`src/rtl/mult_pkg.sv`:
```
// mult_pkg: definitions shared by the multiplier datapath blocks.
//   acc_state_t      - run-control states of the product accumulator
//   ACC_GUARD        - guard bits added above the 2N-bit product width
//   sat_pos/sat_neg  - most-positive / most-negative w-bit two's-complement
//                      values, returned zero-extended to SAT_MAX_W bits
package mult_pkg;

  typedef enum logic [1:0] {
    IDLE  = 2'd0,
    ACCUM = 2'd1,
    HOLD  = 2'd2
  } acc_state_t;

  localparam int unsigned ACC_GUARD = 8;
  localparam int unsigned SAT_MAX_W = 256;

  // 0111...1 in the low w bits
  function automatic logic [SAT_MAX_W-1:0] sat_pos(input int unsigned w);
    logic [SAT_MAX_W-1:0] v;
    v = '0;
    for (int unsigned i = 0; i < SAT_MAX_W; i++) begin
      if (i + 1 < w) v[i] = 1'b1;
    end
    return v;
  endfunction

  // 1000...0 in the low w bits
  function automatic logic [SAT_MAX_W-1:0] sat_neg(input int unsigned w);
    logic [SAT_MAX_W-1:0] v;
    v = '0;
    for (int unsigned i = 0; i < SAT_MAX_W; i++) begin
      if (i + 1 == w) v[i] = 1'b1;
    end
    return v;
  endfunction

endpackage

```
`src/rtl/acc_adder.sv`:
```
// acc_adder: combinational W-bit signed adder with overflow detection.
// Build option: PRODUCT_ACC_SAT_EN clamps the sum to the signed W-bit
// limits on overflow; otherwise the sum wraps modulo 2^W.
// Ports:
//   a, b  - signed operands
//   sum   - signed result (wrapped or clamped)
//   ovf   - operands share a sign and the raw result sign differs
module acc_adder
  import mult_pkg::*;
#(
  parameter int unsigned W = 72
) (
  input  logic [W-1:0] a,
  input  logic [W-1:0] b,
  output logic [W-1:0] sum,
  output logic         ovf
);

  logic [W-1:0] raw;

`ifdef PRODUCT_ACC_SAT_EN
  localparam logic [W-1:0] SAT_HI = W'(sat_pos(W));
  localparam logic [W-1:0] SAT_LO = W'(sat_neg(W));
`endif

  always_comb begin
    raw = a + b;
    ovf = (a[W-1] == b[W-1]) && (raw[W-1] != a[W-1]);
`ifdef PRODUCT_ACC_SAT_EN
    if (ovf) begin
      // overflow direction follows the common operand sign
      sum = a[W-1] ? SAT_LO : SAT_HI;
    end else begin
      sum = raw;
    end
`else
    sum = raw;
`endif
  end

endmodule

```
`src/rtl/product_accumulator.sv`:
```
// product_accumulator: sums a programmed number of signed 2N-bit products
// into a guarded ACC_W-bit accumulator and presents one result per run.
// Build option: PRODUCT_ACC_SAT_EN selects saturating accumulation (see
// acc_adder); default is two's-complement wrap.
// Ports:
//   clk, rst_n          - clock, asynchronous active-low reset
//   start, len          - begin a run of len products (sampled in IDLE)
//   abort               - return to IDLE, dropping any beat/result
//   in_valid/in_ready   - product handshake, in_prod is the product
//   out_valid/out_ready - result handshake, out_acc is the sum
//   busy                - not in IDLE
//   overflow            - sticky per run, any addition left the ACC_W range
module product_accumulator
  import mult_pkg::*;
#(
  parameter int unsigned N     = 32,
  parameter int unsigned ACC_W = 2 * N + ACC_GUARD,
  parameter int unsigned LEN_W = 16
) (
  input  logic             clk,
  input  logic             rst_n,
  input  logic             start,
  input  logic [LEN_W-1:0] len,
  input  logic             abort,
  input  logic             in_valid,
  output logic             in_ready,
  input  logic [2*N-1:0]   in_prod,
  output logic             out_valid,
  input  logic             out_ready,
  output logic [ACC_W-1:0] out_acc,
  output logic             busy,
  output logic             overflow
);

  acc_state_t       state, state_nx;
  logic [ACC_W-1:0] acc;
  logic [ACC_W-1:0] acc_sum;
  logic [ACC_W-1:0] prod_ext;
  logic [LEN_W-1:0] cnt;
  logic             ovf_sticky;
  logic             add_ovf;
  logic             load;
  logic             beat;

  assign prod_ext = ACC_W'($signed(in_prod));

  acc_adder #(
    .W (ACC_W)
  ) u_adder (
    .a   (acc),
    .b   (prod_ext),
    .sum (acc_sum),
    .ovf (add_ovf)
  );

  always_ff @(posedge clk or negedge rst_n) begin
    if (!rst_n) begin
      state <= IDLE;
    end else begin
      state <= state_nx;
    end
  end

  always_comb begin
    state_nx  = state;
    in_ready  = 1'b0;
    out_valid = 1'b0;
    load      = 1'b0;
    beat      = 1'b0;
    case (state)
      IDLE: begin
        if (start && !abort) begin
          load     = 1'b1;
          state_nx = (len == '0) ? HOLD : ACCUM;
        end
      end
      ACCUM: begin
        in_ready = 1'b1;
        beat     = in_valid && !abort;
        if (beat && cnt == LEN_W'(1)) state_nx = HOLD;
      end
      HOLD: begin
        out_valid = 1'b1;
        if (out_ready) state_nx = IDLE;
      end
      default: state_nx = IDLE;
    endcase
    // abort overrides start, beats and transfers in the same cycle
    if (abort) state_nx = IDLE;
  end

  always_ff @(posedge clk or negedge rst_n) begin
    if (!rst_n) begin
      acc        <= '0;
      cnt        <= '0;
      ovf_sticky <= 1'b0;
    end else if (load) begin
      acc        <= '0;
      cnt        <= len;
      ovf_sticky <= 1'b0;
    end else if (beat) begin
      acc        <= acc_sum;
      cnt        <= cnt - 1'b1;
      ovf_sticky <= ovf_sticky | add_ovf;
    end
  end

  assign out_acc  = acc;
  assign overflow = ovf_sticky;
  assign busy     = (state != IDLE);

endmodule

```
`config.mk`:
```
export PLATFORM = asap7
export DESIGN_NAME = product_accumulator
export DESIGN_NICKNAME = d
export VERILOG_FILES = /design/src/rtl/mult_pkg.sv /design/src/rtl/acc_adder.sv /design/src/rtl/product_accumulator.sv
export SDC_FILE = /design/constraint.sdc
export NUM_CORES = 1
export LEC_CHECK = 0
export BUFFER_PORTS_ARGS = -buffer_cell BUFx2_ASAP7_75t_R
export CORE_UTILIZATION = 60
export CORNER = WC
export DETAILED_ROUTE_END_ITERATION = 7
export GPL_ROUTABILITY_DRIVEN = 0
export PLACE_DENSITY = 0.87
export SETUP_SLACK_MARGIN = 20.0
export SYNTH_ARGS = -nofsm -noshare
export SYNTH_HDL_FRONTEND = slang
export SYNTH_SLANG_ARGS = --single-unit
```
`constraint.sdc`:
```
# times in ps, capacitances in fF
create_clock -name clk -period 860 [get_ports clk]
set_input_delay 129 -clock clk [delete_from_list [all_inputs] [get_ports clk]]
set_output_delay 129 -clock clk [all_outputs]
set_load 3 [all_outputs]
```
==> results of run 1 <==
-- flip-flops by register name, indices dropped and copies added, names as in the netlist --
| name | count |
|---|---|
| out_acc | 72 |
| cnt | 16 |
| overflow | 1 |
| state | 2 |
-- layer usage --
metal	routed length, um	global-route usage [%]
M4	444	2.946
M5	117	3.071
M2	1190	29.68
M3	1841	28.52
M7	0	0
M6	0	0
-- through the flow --
step                      instances  cell area [um2]  util [%]  power [W]  hold slack (ps)
after global routing           1605            170.7     68.66  0.0005935            32.79
after global placement         1589            168.7     67.86  0.0005084            85.70
final                          1605            170.7     68.66  0.0005733            38.02
after CTS                      1605            170.7     68.66  0.0005700            36.33
after detailed placement       1589            168.7     67.86  0.0005127            87.80
after floorplan                1342            155.9         -  0.0004455            81.59
-- path summary, 6_finish.rpt --
check,depth (start not counted),endpoint,start,slack [ps]
hold / removal,2,state[0],abort,38
min in group asynchronous,1,out_acc[27],rst_n,57
setup reg to reg,15,out_acc[70],out_acc[0],68
setup / recovery,15,out_acc[70],out_acc[0],68
hold reg to reg,1,overflow,overflow,86
max in group asynchronous,2,cnt[0],rst_n,610
-- cells in the mapped netlist, types with 3 or more instances --
master | n | area, um2
NAND3x1 | 3 | 0.4811
BUFx2 | 34 | 2.479
INVx1 | 105 | 4.593
AND4x1 | 23 | 2.347
OR3x1 | 24 | 2.100
OA211x2 | 32 | 3.732
OA21x2 | 34 | 3.470
XNOR2x2 | 96 | 15.40
AOI21x1 | 31 | 3.616
INVx2 | 22 | 1.283
OR2x2 | 30 | 2.624
OR5x1 | 6 | 0.6998
AO21x1 | 169 | 14.78
OAI21x1 | 72 | 8.398
OA31x2 | 3 | 0.6561
NOR2x1 | 12 | 1.050
AO32x1 | 8 | 0.9331
AND2x2 | 146 | 12.77
AO22x1 | 16 | 2.100
AO221x1 | 26 | 3.791
AND4x2 | 3 | 0.3499
AO211x2 | 5 | 1.166
XOR2x2 | 22 | 3.528
OR4x1 | 11 | 1.123
NAND2x1 | 50 | 4.374
XNOR2x1 | 3 | 0.5249
DFFASRHQNx1 | 91 | 34.50
NOR3x1 | 3 | 0.4811
AOI22x1 | 4 | 0.5832
AND5x1 | 7 | 0.8165
AND3x1 | 100 | 8.748
BUFx3 | 4 | 0.3499
AOI211x1 | 3 | 0.5249
MAJx2 | 34 | 4.461
-- cell type report --
cell class              count  area (um2)  share of cell area [%]
well taps                 116       3.383                   1.982
repair buffers            172       12.76                   7.474
clock buffers              10      0.9914                  0.5808
clock inverters             6       1.006                  0.5893
tie cells                  91       3.980                   2.332
multi-input cells         990       108.1                   63.30
inverters                 129       6.036                   3.536
flip-flops and latches     91       34.50                   20.21
-- cell usage in the layout (no fill, tap or decap), drive strengths merged, types with 3 or more instances in the layout --
master     count
AND5           7
OA211         32
OR2           32
AND2         146
XNOR2         99
NOR2          12
AO211          5
OR3           24
NAND3          3
AND4          26
OR5            6
AO221         27
AOI21         31
BUF          182
XOR2          22
AO32           8
AO21         170
TIEHI         91
AO22          16
MAJ           34
AND3         100
OAI21         72
AOI211         3
OA21          34
OR4           11
NAND2         51
INV          133
AOI22          4
DFFASRHQN     91
NOR3           3
OA31           3
-- critical path, delay by kind of cell, from the launching register on --
family,cells,cell delay [ps]
buf+inv,2,57
simple gates,4,187
fa+ha+maj,3,141
compound gates,6,270
flops,1,104
-- power breakdown --
part / switching [W] / total [W] / internal (W)
sequential: 0.0000322 / 0.000140 / 0.000107
clock: 0.0000389 / 0.0000582 / 0.0000193
combinational: 0.000189 / 0.000375 / 0.000185
-- logic make-up after synthesis --
logic type | count (synthesis) | share of synthesized area (%)
other cells | 1 | 0.02879
buf+inv | 170 | 6.160
fa+ha+maj | 35 | 3.070
flops | 91 | 22.70
compound gates | 413 | 30.00
simple gates | 421 | 25.24
xor+xnor | 121 | 12.80
==> flow_summary.toml, run 1 <==
[job]
maxCapViolCount = 0

[setup_path]
critPathRequiredTime_ps = 931
worstSetupStartpointType = "register"
cpMaxStageDelayCell = "DFFASRHQNx1"
cp-end-kind = "register"
path_cells = "INVx1 > AND2x2 > FAx1 > INVx1 > MAJx2 > MAJx2 > AO22x1 > AO221x1 > AO31x2 > AO21x1 > AO21x1 > OR4x1 > AND4x1 > OR3x1 > OAI21x1"
crit_fanout = 5
arrival_ps = 862
crit_path_max_incr_delay_ps = 104
worstSetupPathType = "reg -> reg"

[timing]
tightest_slew_ps = 231.0
fmax_ghz = 1.263
finClkSkew_ps = 9.407
rsz0062_at_grt = "no"
finalCritPeriodShare_pct = 92.07
setup_ws_ps = 68.20
maxSlewViolCount = 0
relSlewSlack_pct = 27.82
setup_violations = 0
hold_violations = 0
setup_tns_ps = 0
min_period_ps = 791.8

[clock_network]
cts_made_buffers = 9
cts.hold.buffers_added = 0
clock_latency_ps = 102
cts_resized = 0
cts_tree = "done"
cts.sink_count = 91
htree_levels = 3
clock-root-buffer = "BUFx4"
clock_path_buffers = 2
clk_pin_slew_worst_paths_ps = 48
postCtsSetupBuffers = 0

[global_route]
grt_pass1_wl_um = 5636
grt_use_total_pct = 13.25
grt-ovfl-total = 0
grt_max_degree = 57
grt_pass1_vias = 11820

[logic_synthesis]
synth_async_sr_flop_share_pct = 100.0
yosysSeqAreaShare_pct = 22.70
synth_cell_types = 50
netlist_instances = 1252
syn-cell-area_um2 = 152.0
synth_ff_type = "DFFASRHQNx1"
synth_area_per_cell_um2 = 0.1214
synth_warnings = 1
synth-seq-cells = 91

[final_layout]
fin_nets = 1571
area_growth_pct = 12.34
n_fill_cell = 1363
layout-drive-gt1-share_pct = 42.18
diodes = 0

[pwr]
p_leak_nw = 1979
power_density_nw_per_um2 = 3359
ir_drop_mv = 1.392

[detailed_routing]
first_pass_iters = 4
vias_per_cell = 8.014
first_iter_violations = 413
route.vias.total = 12860
routed_wl_um = 3593
postRouteAntennaNets = 0
avgRoutedWirePerCell_um = 2.239
remaining_drc_errors = 0

[min_path]
hold_class = "in -> reg"

[place]
hpwl_um = 2831
io_buffers = 161
pre_cts_slack_ps = 48.09

[floorplanning]
die_width_um = 17.91
dieArea_um2 = 320.9
initial_core_util_pct = 61.12
num_rows = 58
core-area_um2 = 248.6
io_pins = 162
die_height_um = 17.91

[outcome]
status = "finished, final reports clean"
(Power assumes the default switching activity.)
==> inputs of run 2 (changes only) <==
CORE_UTILIZATION = 35   (was 60)
CTS_BUF_LIST = BUFx8_ASAP7_75t_R   (was default)
PLACE_DENSITY = 0.58   (was 0.87)
==> run 2 against run 1 <==
  * Total power up 3.7%
  * Worst hold slack better by 21 ps
  * Clock-buffer cell count unchanged
  * Sequential share of layout area down 0.19 points
  * Maximum frequency down 0.60%
  * Sequential cell count unchanged
  * Die area up 63%
  * Non-clock buffer count up 3
  * Combinational power about the same
  * Critical path type unchanged
  * Largest cell class unchanged
==> flow_summary.toml, run 2 (same netlist as run 1, synthesis figures left out) <==
[outcome]
status = "finished, final reports clean"

[global_route]
grtUsagem2_pct = 21.51
busiest_layer = "M2"
grtUsagem3_pct = 19.16
grt-ovfl-total = 0
grt_max_degree = 58
grt_pass1_vias = 11820
grt_pass1_wl_um = 6297
grtUsagem4_pct = 2.345
grt_use_total_pct = 9.398

[final_layout]
n_fill_cell = 2249
fin_nets = 1574
diodes = 0
layout_common_cells = "169 x AO21x1, 167 x BUFx2, 146 x AND2x2, 105 x INVx1, 100 x AND3x1"
seqCellArea_um2 = 34.50
multi_input_area_um2 = 108.1
layout-drive-gt1-share_pct = 42.29
area_growth_pct = 13.42
final_common_cell = "AO21x1"
largest_reg_flops = 72
fin_util_pct = 40.40

[detailed_routing]
first_iter_violations = 259
avgRoutedWirePerCell_um = 2.530
dr_wl_m3_um = 2033
route.vias.total = 12800
first_pass_iters = 4
postRouteAntennaNets = 0
wl_m4_um = 293
remaining_drc_errors = 0
routed_wl_um = 4159
wl_m2_um = 1704
vias_per_cell = 7.783

[timing]
relSlewSlack_pct = 25.61
fmax_ghz = 1.255
min_period_ps = 796.6
tightest_slew_ps = 238.0
finClkSkew_ps = 6.071
rsz0062_at_grt = "no"
hold_violations = 0
setup_tns_ps = 0
setup_violations = 0
maxSlewViolCount = 0
finalCritPeriodShare_pct = 92.63

[floorplanning]
io_pins = 162
initial_core_util_pct = 35.62
die_width_um = 22.84
die_height_um = 22.84
core-area_um2 = 426.6
dieArea_um2 = 521.5
num_rows = 76

[setup_path]
critPathRequiredTime_ps = 914
cp-end-kind = "register"
startpoint = "out_acc[0]"
r2r_end = "out_acc[70]"
worstSetupPathType = "reg -> reg"
critPathCapture = "out_acc[70]"
reg2regPathDepth = 15
reg2reg_from = "out_acc[0]"
crit_fanout = 5
worstSetupStartpointType = "register"
r2r_setup_slack_ps = 63
arrival_ps = 851

[clock_network]
cts_tree = "done"
cts.sink_count = 91
clock_latency_ps = 86
cts_made_buffers = 9
clock_path_buffers = 2
cts.hold.buffers_added = 0
postCtsSetupBuffers = 0
clk_pin_slew_worst_paths_ps = 31
htree_levels = 3
cts_resized = 0
clock-root-buffer = "BUFx8"

[pwr]
ir_drop_mv = 0.9666
power_density_nw_per_um2 = 3450
p_leak_nw = 2002

[min_path]
hold_class = "in -> reg"
hold_depth = 2

[place]
hpwl_um = 3238
io_buffers = 161

[job]
maxCapViolCount = 0
## run 2: metrics by stage
stage               setup slack [ps]  cells  total power [W]  area, um2  hold WS (ps)
floorplan                      98.33   1342        0.0004455      155.9         81.59
global placement               36.93   1628        0.0005169      170.0         86.37
detailed placement             30.94   1628        0.0005190      170.0         86.70
CTS                            65.52   1644        0.0005969      172.4         53.12
global route                   40.27   1644        0.0006200      172.4         51.70
finish                         63.38   1644        0.0005947      172.4         59.12
## run 2: cell type report
| class | count | area share (%) |
|---|---|---|
| inverters | 129 | 3.502 |
| flip-flops and latches | 91 | 20.02 |
| well taps | 152 | 2.572 |
| clock inverters | 6 | 0.3468 |
| repair buffers | 175 | 7.546 |
| clock buffers | 10 | 1.015 |
| tie cells | 91 | 2.309 |
| multi-input cells | 990 | 62.69 |
## run 2: how the worst min path moves through the flow
stage          startpoint  slack [ps]  endpoint
3_3_place_gp     overflow          86  overflow
5_1_grt             abort          52  state[1]
3_5_place_dp     overflow          87  overflow
2_1_floorplan    overflow          82  overflow
6_report            abort          59  state[1]
4_1_cts             abort          53  state[1]
## run 2: power by group
group	total (W)	internal [W]	switching (W)
sequential	0.000140	0.000108	0.0000319
combinational	0.000378	0.000185	0.000192
clock	0.0000765	0.0000343	0.0000421
total	0.000595	0.000327	0.000266
## run 2: worst max-delay path, cell delays in order (launching register included)
cell and delay (ps):
DFFASRHQNx1 97, INVx1 27, AND2x2 38, FAx1 44, INVx1 29, MAJx2 49, MAJx2 49, AO22x1 50
AO221x1 56, AO31x2 36, AO21x1 51, AO21x1 69, OR4x1 66, AND4x1 34, OR3x1 51, OAI21x1 15
## run 2: routing by layer
| metal | vias to the layer above | part of all wire (%) |
|---|---|---|
| M4 | 102 | 7.0 |
| M1 | 4800 | - |
| M6 | 0 | 0 |
| M2 | 7278 | 41 |
| M5 | 0 | 3.1 |
| M7 | - | 0 |
| M3 | 615 | 49 |
